`src/rtl/stack_pkg.sv`:
```
// stack_pkg: command encodings, ALU function codes and FSM states for the stack unit.
package stack_pkg;
    typedef enum logic [2:0] {
        CMD_PUSH = 3'd0,
        CMD_POP  = 3'd1,
        CMD_ADD  = 3'd2,
        CMD_SUB  = 3'd3,
        CMD_INC  = 3'd4,
        CMD_DEC  = 3'd5,
        CMD_DIV  = 3'd6,
        CMD_NOP  = 3'd7
    } cmd_e;

    localparam logic [2:0] ALU_ADD  = 3'd0;
    localparam logic [2:0] ALU_SUB  = 3'd1;
    localparam logic [2:0] ALU_INCX = 3'd2;
    localparam logic [2:0] ALU_DECX = 3'd3;
    localparam logic [2:0] ALU_INCY = 3'd4;
    localparam logic [2:0] ALU_DECY = 3'd5;
    localparam logic [2:0] ALU_DIV  = 3'd6;

    typedef enum logic {IDLE, EXEC} state_e;

    function automatic logic [2:0] alpha_of(input cmd_e c);
        return c == CMD_SUB ? ALU_SUB :
               c == CMD_DIV ? ALU_DIV :
               c == CMD_INC ? ALU_INCY :
               c == CMD_DEC ? ALU_DECY : ALU_ADD;
    endfunction
endpackage

```
`src/rtl/stack_regfile.sv`:
```
// stack_regfile: operand stack storage with depth pointer; push, pop, replace-TOS and
// pop-two-push-one are mutually exclusive single-edge operations.
module stack_regfile #(
    parameter int N     = 32,
    parameter int DEPTH = 8
) (
    input  logic                     clk_i,
    input  logic                     rst_i,
    input  logic                     push_i,
    input  logic                     pop_i,
    input  logic                     replace_i,
    input  logic                     pop2push_i,
    input  logic [N-1:0]             wdata_i,
    output logic [N-1:0]             tos_o,
    output logic [N-1:0]             nos_o,
    output logic [$clog2(DEPTH):0]   depth_o
);
    localparam int AW = $clog2(DEPTH);
    localparam logic [AW:0] ONE = (AW+1)'(1);
    localparam logic [AW:0] TWO = (AW+1)'(2);

    logic [N-1:0]  mem_q [DEPTH];
    logic [AW:0]   depth_q, depth_d;
    logic [AW-1:0] widx, tidx, nidx;

    always_comb begin
        tidx    = AW'(depth_q - ONE);
        nidx    = AW'(depth_q - TWO);
        depth_d = push_i ? depth_q + ONE : (pop_i || pop2push_i) ? depth_q - ONE : depth_q;
        widx    = push_i ? AW'(depth_q) : pop2push_i ? nidx : tidx;
    end

    always_ff @(posedge clk_i)
        if (push_i || replace_i || pop2push_i)
            mem_q[widx] <= wdata_i;

    always_ff @(posedge clk_i or posedge rst_i)
        if (rst_i)
            depth_q <= '0;
        else
            depth_q <= depth_d;

    assign tos_o   = depth_q == '0 ? '0 : mem_q[tidx];
    assign nos_o   = depth_q < TWO ? '0 : mem_q[nidx];
    assign depth_o = depth_q;
endmodule

```
`src/rtl/stack_control_unit.sv`:
```
// stack_control_unit: command sequencer for the operand stack; drives a downstream
// combinational ALU and writes its result back after ALU_WAIT cycles.
module stack_control_unit
    import stack_pkg::*;
#(
    parameter int N        = 32,
    parameter int DEPTH    = 8,
    parameter int ALU_WAIT = 2
) (
    input  logic                   clk_i,
    input  logic                   rst_i,
    input  logic                   cmd_valid_i,
    output logic                   cmd_ready_o,
    input  logic [2:0]             cmd_op_i,
    input  logic [N-1:0]           cmd_data_i,
    output logic [N-1:0]           alu_x_o,
    output logic [N-1:0]           alu_y_o,
    output logic [2:0]             alu_alpha_o,
    input  logic [N-1:0]           alu_z_i,
    input  logic                   alu_segno_i,
    output logic [N-1:0]           tos_o,
    output logic [$clog2(DEPTH):0] depth_o,
    output logic                   empty_o,
    output logic                   full_o,
    output logic                   segno_o,
    output logic                   done_o,
    output logic                   err_o
);
    localparam int DW = $clog2(DEPTH) + 1;
    localparam int CW = $clog2(ALU_WAIT + 1);

    state_e        state_q;
    logic [CW-1:0] cnt_q;
    logic [N-1:0]  alu_x_q, alu_y_q, nos;
    logic [2:0]    alu_alpha_q;
    logic          segno_q, done_q, err_q;
    cmd_e          op;
    logic          is_alu, is_bin, bad, accept, go, wb, unary_wb;
    logic          push, pop, replace, pop2push;

    always_comb begin
        op       = cmd_e'(cmd_op_i);
        is_bin   = op inside {CMD_ADD, CMD_SUB, CMD_DIV};
        is_alu   = is_bin || op inside {CMD_INC, CMD_DEC};
        bad      = (op == CMD_PUSH && full_o) || (op == CMD_POP && empty_o) ||
                   (is_bin && depth_o < DW'(2)) || (op == CMD_DIV && tos_o == '0) ||
                   (is_alu && empty_o);
        accept   = cmd_valid_i && cmd_ready_o;
        go       = accept && !bad;
        wb       = state_q == EXEC && cnt_q == '0;
        unary_wb = alu_alpha_q inside {ALU_INCY, ALU_DECY};
        push     = go && op == CMD_PUSH;
        pop      = go && op == CMD_POP;
        replace  = wb && unary_wb;
        pop2push = wb && !unary_wb;
    end

    stack_regfile #(.N(N), .DEPTH(DEPTH)) u_regfile (
        .clk_i      (clk_i),
        .rst_i      (rst_i),
        .push_i     (push),
        .pop_i      (pop),
        .replace_i  (replace),
        .pop2push_i (pop2push),
        .wdata_i    (push ? cmd_data_i : alu_z_i),
        .tos_o      (tos_o),
        .nos_o      (nos),
        .depth_o    (depth_o)
    );

    always_ff @(posedge clk_i or posedge rst_i) begin
        if (rst_i) begin
            state_q     <= IDLE;
            cnt_q       <= '0;
            alu_x_q     <= '0;
            alu_y_q     <= '0;
            alu_alpha_q <= ALU_ADD;
            segno_q     <= 1'b0;
            done_q      <= 1'b0;
            err_q       <= 1'b0;
        end else begin
            done_q <= wb || (go && !is_alu);
            err_q  <= accept && bad;
            if (state_q == IDLE) begin
                if (go && is_alu) begin
                    alu_x_q     <= nos;
                    alu_y_q     <= tos_o;
                    alu_alpha_q <= alpha_of(op);
                    cnt_q       <= CW'(ALU_WAIT - 1);
                    state_q     <= EXEC;
                end
            end else begin
                cnt_q <= cnt_q - CW'(1);
                if (wb) begin
                    segno_q <= alu_segno_i;
                    state_q <= IDLE;
                end
            end
        end
    end

    assign cmd_ready_o = state_q == IDLE;
    assign alu_x_o     = alu_x_q;
    assign alu_y_o     = alu_y_q;
    assign alu_alpha_o = alu_alpha_q;
    assign empty_o     = depth_o == '0;
    assign full_o      = depth_o == DW'(DEPTH);
    assign segno_o     = segno_q;
    assign done_o      = done_q;
    assign err_o       = err_q;
endmodule

```
`config.mk`:
```
export PLATFORM = ihp-sg13g2
export DESIGN_NAME = stack_control_unit
export DESIGN_NICKNAME = d
export VERILOG_FILES = /design/src/rtl/stack_pkg.sv /design/src/rtl/stack_regfile.sv /design/src/rtl/stack_control_unit.sv
export SDC_FILE = /design/constraint.sdc
export NUM_CORES = 1
export LEC_CHECK = 0
export BUFFER_PORTS_ARGS = -buffer_cell sg13g2_buf_2
export CORE_MARGIN = 18
export CORE_UTILIZATION = 45
export CTS_BUF_LIST = sg13g2_buf_8
export DETAILED_ROUTE_END_ITERATION = 16
export HOLD_SLACK_MARGIN = 0.15
export MAX_ROUTING_LAYER = Metal4
export RECOVER_POWER = 25
export SYNTH_ARGS = -nofsm -noshare
export SYNTH_HDL_FRONTEND = slang
export SYNTH_HIERARCHICAL = 1
export SYNTH_SLANG_ARGS = --single-unit
```
`constraint.sdc`:
```
create_clock -name clk_i -period 6.9 [get_ports clk_i]
set_clock_uncertainty 0.1 [all_clocks]
set_input_delay 0.69 -clock clk_i [delete_from_list [all_inputs] [get_ports clk_i]]
set_output_delay 0.69 -clock clk_i [all_outputs]
set_load 0.005 [all_outputs]
```
==> reports/results.ini, run 1 <==
[clock_tree]
cts_buffer_depth = 3
clockRootBuffer = buf_8
cts.sinks = 333
cts_tree = done
clk_pin_slew_worst_paths_ns = 0.03
htree_levels = 3
clk_latency_ns = 0.31
hold_buffers = 0
cts_buffers = 51
cts_setup_buffers = 0
cts_resized = 0

[logic_synthesis]
syn_inst = 1367
synth.area.top_cells = dfrbpq_1 (50%), mux2_1 (25%), mux4_1 (7.7%), buf_8 (2.9%), a22oi_1 (1.7%)
synth_top_cell_area_share = 0.499
netlist_area_um2 = 32700
synth_common_cells = mux2_1 (444), dfrbpq_1 (333), nand2_1 (71), mux4_1 (66), a22oi_1 (52)
yosysUniqueCellTypes = 38
yosys_warnings = 4
synth_area_per_cell_um2 = 23.9
yosysSeqAreaShare = 0.499
yosysMostFrequentCell = mux2_1
ys_ff_latch = 333
yosysTopAreaCell = dfrbpq_1
ys.flop_type = dfrbpq_1

[pwr]
p_sw_frac = 0.282
power.density_nw_per_um2 = 236
p_leak_nw = 2460
internal_power_w = 0.00616
vdd_drop_max_mv = 4.04
p_clk_frac = 0.130
seqPwrFrac = 0.497
p_sw_w = 0.00242
comb_power_share = 0.373

[timing]
hold_viol = 0
report.final.setup_viol = 0
max-slew-margin-rel = 0.760
drv_slew = 0
rsz0062_at_grt = false
tightest_slew_ns = 0.602
fmax_mhz = 195
fin_crit_sh = 0.744
fanout_violations = 0
post-route-min-period_ns = 5.13
setup_slack_ns = 1.77
fin_tns_setup_ns = 0

[detailed_routing]
via_per_inst = 6.47
routedWlPerCell_um = 37.2
drc = 0
routed_wl_mm = 69.4
vias = 12100
ant_nets = 0
drt_iter0_markers = 591
first_pass_iters = 4

[setup_path]
r2r-start = u_regfile/depth_o[2]
crit_fanout = 8
r2r_end = u_regfile/mem_q[7][16]
rr_worst_depth = 18
startpoint_type = register
reg2reg_slack_ns = 1.77
endpoint_kind = register
required_ns = 6.99
critPathArrivalTime_ns = 5.22
critPathKind = reg -> reg

[hold_path]
whs_path_depth = 1
hp-start = alu_y_o[29]
hold_end = alu_y_o[29]
min_path_type = reg -> reg

[grt]
grt_max_degree = 9
antenna_found_initial = 0
grt_pass1_vias = 12900
grtUsageTotal = 0.132
grt.overflow.total = 0
grt_pass1_wl_mm = 102

[die]
ioPinCount = 180
coreArea_um2 = 72300
num_rows = 71
die_h_um = 306
start_util = 0.452
n_tap_cell = 0
die_area_um2 = 93400
die_x_um = 306

[cells_and_area]
fin_cells = 1867
utilization = 0.503
syn2layout_area_growth_pct = 11.2
fill_cells = 3945
fin_area_um2 = 36400
nets = 1931
drive_above_1_share = 0.0975
diodes = 0

[placed_design]
placedInstanceArea_um2 = 35100
dp_hpwl_mm = 53.2
pre_cts_slack_ns = 1.77
place_inst = 1807
portBuffers = 179
gp_congestion = 0.630

[run]
drv_cap = 0

[status]
outcome = finished, final reports clean

==> area by class of cell <==
type / count / area (um2) / share of cell area
Clock inverter: 3 / 16.3 / 0.000449
Clock buffer: 57 / 1340 / 0.0370
Tie cell: 256 / 1860 / 0.0511
Sequential cell: 333 / 16300 / 0.449
Timing Repair Buffer: 328 / 2580 / 0.0709
Inverter: 15 / 83.5 / 0.00230
Multi-Input combinational cell: 875 / 14200 / 0.390
==> through the flow <==
step | hold WS (ns) | total power (W)
floorplan | 0.185 | 0.00652
CTS | 0.218 | 0.00865
detailed placement | 0.209 | 0.00754
global route | 0.221 | 0.00902
finish | 0.215 | 0.00858
global placement | 0.200 | 0.00748
==> metal layers <==
layer   up-vias  GRT usage  wire (um)
Metal5        -          -          0
Metal4        0    0.00100       1770
Metal3      253      0.165      33500
Metal2     5712      0.220      34100
Metal1     6119          -          -
==> power groups by stage <==
stage | logic, W | registers, W | clock network (W)
after floorplan | 0.00239 | 0.00413 | 0
after CTS | 0.00327 | 0.00426 | 0.00112
after global placement | 0.00321 | 0.00427 | 0
after detailed placement | 0.00325 | 0.00429 | 0
final | 0.00320 | 0.00426 | 0.00111
after global routing | 0.00348 | 0.00434 | 0.00120
==> worst max path at each step <==
| stage | end | from | slack, ns |
|---|---|---|---|
| 2_1_floorplan | u_regfile/mem_q[0][10] | u_regfile/depth_o[1] | 4.06 |
| 3_3_place_gp | u_regfile/mem_q[7][17] | u_regfile/depth_o[2] | 1.74 |
| 3_5_place_dp | u_regfile/mem_q[7][16] | u_regfile/depth_o[2] | 1.77 |
| 4_1_cts | u_regfile/mem_q[7][16] | u_regfile/depth_o[2] | 1.75 |
| 5_1_grt | u_regfile/mem_q[7][12] | u_regfile/depth_o[2] | 1.33 |
| 6_report | u_regfile/mem_q[7][16] | u_regfile/depth_o[2] | 1.77 |
==> sequential cells by signal, indices dropped and copies added (netlist names) <==
name	flops
err_o	1
state_q	1
alu_x_o	32
alu_y_o	32
done_o	1
u_regfile/depth_o	4
cnt_q	2
segno_o	1
u_regfile/mem_q	256
alu_alpha_o	3
==> placed cells by master, fill, tap and decap left out, types with 3 or more instances in the layout <==
cell type  netlist  final
a21o_1          13     13
a21oi_1         47     47
a21oi_2          3      3
a221oi_1        22     22
a22oi_1         52     52
and2_1          14     14
and4_1           3      3
buf_1           45    220
buf_2           32    108
buf_8           40     57
dfrbpq_1       333    333
inv_1           14     17
mux2_1         444    444
mux4_1          66     66
nand2_1         71     71
nand2b_1        15     15
nand3_1          4      4
nand4_1          6      6
nor2_1          25     25
nor2_2           3      3
nor2b_1         12     12
nor2b_2          3      3
nor3_1          20     20
nor3_2           3      3
nor4_1          18     18
o21ai_1         12     12
or2_1            5      5
tiehi            1    256
xnor2_1          5      5
==> worst max-delay path: stages, from the launching register on <==
cell,delay (ns)
dfrbpq_1,0.25
buf_1,0.23
inv_1,0.27
xnor2_1,0.43
buf_1,0.29
buf_1,0.20
or2_1,0.11
a21oi_1,0.14
nor4_1,0.41
and3_1,0.26
nand4_1,0.43
and4_1,0.29
buf_1,0.19
and3_1,0.14
a21o_1,0.11
a22oi_1,0.29
buf_1,0.33
buf_1,0.32
mux2_1,0.22
==> logic make-up after synthesis <==
logic type / Yosys count / share of synthesized area
xor gates and xnor gates: 5 / 0.00222
AOI/OAI and AO/OA: 149 / 0.0498
buffers and inverters: 158 / 0.0675
other: 1 / 0.000222
muxes: 512 / 0.325
and+or+nand+nor: 209 / 0.0568
DFF: 333 / 0.499
No activity file was read; power rests on OpenSTA's default activity.
==> run 2: changes to the inputs <==
--- a/config.mk
+++ b/config.mk
@@ -12,6 +12,7 @@
 export DETAILED_ROUTE_END_ITERATION = 16
 export HOLD_SLACK_MARGIN = 0.15
 export MAX_ROUTING_LAYER = Metal4
+export PLACE_DENSITY = 0.67
 export RECOVER_POWER = 25
 export SYNTH_ARGS = -nofsm -noshare
 export SYNTH_HDL_FRONTEND = slang
==> constraint.sdc (replaced) <==
create_clock -name clk_i -period 4.6 [get_ports clk_i]
set_clock_uncertainty 0.1 [all_clocks]
set_input_delay 0.46 -clock clk_i [delete_from_list [all_inputs] [get_ports clk_i]]
set_output_delay 0.46 -clock clk_i [all_outputs]
set_load 0.005 [all_outputs]
==> run 2 against run 1 <==
  * Global-route usage up 0.26 points
  * Sequential share of layout area fell by 0.26 points
  * Clock power rose by 50%
  * Setup slack lost 1.5 ns
  * Largest cell class unchanged
  * Highest routed layer unchanged
==> reports/results.ini, run 2 (same netlist as run 1, synthesis figures left out) <==
[placed_design]
dp_hpwl_mm = 54.2
placedInstanceArea_um2 = 35300
portBuffers = 179
gp_congestion = 0.620

[timing]
tightest_slew_ns = 0.609
fin_crit_sh = 0.934
fanout_violations = 0
drv_slew = 0
post-route-min-period_ns = 4.30
report.final.setup_viol = 0
max-slew-margin-rel = 0.757
fin_tns_setup_ns = 0
rsz0062_at_grt = false
hold_viol = 0
fmax_mhz = 233

[hold_path]
min_path_type = reg -> reg

[pwr]
comb_power_share = 0.377
power.density_nw_per_um2 = 354
p_sw_frac = 0.284
p_leak_nw = 2450
p_sw_w = 0.00368
seqPwrFrac = 0.494
internal_power_w = 0.00927
vdd_drop_max_mv = 3.44
p_clk_frac = 0.128

[detailed_routing]
drc = 0
first_pass_iters = 5
via_per_inst = 6.42
vias = 12100
ant_nets = 0
drt_iter0_markers = 645
routed_wl_mm = 70.7
routedWlPerCell_um = 37.4

[die]
die_area_um2 = 93400
die_x_um = 306
ioPinCount = 180
start_util = 0.452
num_rows = 71
coreArea_um2 = 72300
n_tap_cell = 0
die_h_um = 306

[cells_and_area]
syn2layout_area_growth_pct = 11.9
top_register = u_regfile/mem_q
drive_above_1_share = 0.105
nets = 1955
final_cell_mix = mux2_1 (444), dfrbpq_1 (333), tiehi (256), buf_1 (230), buf_2 (121)
final_common_cell = mux2_1
fill_cells = 3914
multi_input_area_um2 = 14200
largest_reg_flops = 256
seq_area_um2 = 16300
fin_area_um2 = 36600
diodes = 0

[clock_tree]
clk_latency_ns = 0.31
cts_tree = done
hold_buffers = 0
cts.sinks = 333
cts_setup_buffers = 0
clk_pin_slew_worst_paths_ns = 0.03
cts_buffers = 51
clockRootBuffer = buf_8
cts_buffer_depth = 3
cts_resized = 0
htree_levels = 3

[setup_path]
required_ns = 4.68
path_cells = buf_1, buf_1, buf_1, mux4_1, nor2_1, nor3_1, nor4_1, and4_1, nand4_1, and4_1, buf_1, nor2b_2, a22oi_1, o21ai_1, buf_1, mux2_1
endpoint_kind = register
startpoint_type = register
cpMostUsedCell = buf_1
critPathSlowestCell = o21ai_1
crit_fanout = 8
critPathArrivalTime_ns = 4.38
slowest_delay_ns = 0.52
critPathKind = reg -> reg

[grt]
grt_pass1_vias = 13100
grt_max_degree = 9
antenna_found_initial = 0
grt_pass1_wl_mm = 104
grtUsageTotal = 0.134
grt.overflow.total = 0

[status]
outcome = finished, final reports clean

[run]
drv_cap = 0

## run 2: power groups by stage
stage	logic (W)	clock network (W)	registers, W
after floorplan	0.00359	0	0.00619
after global placement	0.00489	0	0.00641
after detailed placement	0.00494	0	0.00644
after CTS	0.00496	0.00167	0.00641
after global routing	0.00532	0.00178	0.00652
final	0.00489	0.00166	0.00641
## run 2: cell type report
type / instances / share of cell area
Inverter: 15 / 0.00228
Sequential cell: 333 / 0.446
Clock buffer: 57 / 0.0368
Clock inverter: 2 / 0.000347
Tie cell: 256 / 0.0508
Multi-Input combinational cell: 875 / 0.388
Timing Repair Buffer: 352 / 0.0760
## run 2: stage by stage
stage	std cells	setup WS (ns)	hold slack [ns]	total power, W	utilization
after detailed placement	1831	0.227	0.209	0.0114	0.489
after floorplan	1622	1.76	0.185	0.00978	-
after global routing	1890	0.0168	0.208	0.0136	0.506
final	1890	0.303	0.213	0.0130	0.506
after global placement	1831	0.259	0.201	0.0113	0.489
after CTS	1890	0.195	0.219	0.0130	0.508
## run 2: worst paths after layout
check,depth (start not counted),from,slack [ns],endpoint
setup / recovery,16,u_regfile/depth_o[1],0.30,u_regfile/mem_q[2][28]
hold / removal,1,segno_o,0.21,segno_o
setup reg to reg,16,u_regfile/depth_o[1],0.30,u_regfile/mem_q[2][28]
hold reg to reg,1,segno_o,0.21,segno_o
max in group asynchronous,6,rst_i,2.83,alu_x_o[15]
min in group asynchronous,2,rst_i,0.43,u_regfile/depth_o[0]
## run 2: worst max-delay path, delay by kind of cell (launching register included)
| kind | cells | cell delay (ns) |
|---|---|---|
| compound gates | 2 | 0.62 |
| buf+inv | 5 | 1.32 |
| flops | 1 | 0.28 |
| mux | 2 | 0.54 |
| simple gates | 7 | 1.29 |
## run 2: routing by layer
layer   GRT usage  wire length [um]
Metal2      0.225             35000
Metal3      0.166             33900
Metal4    0.00310              1830
Metal5          -                 0
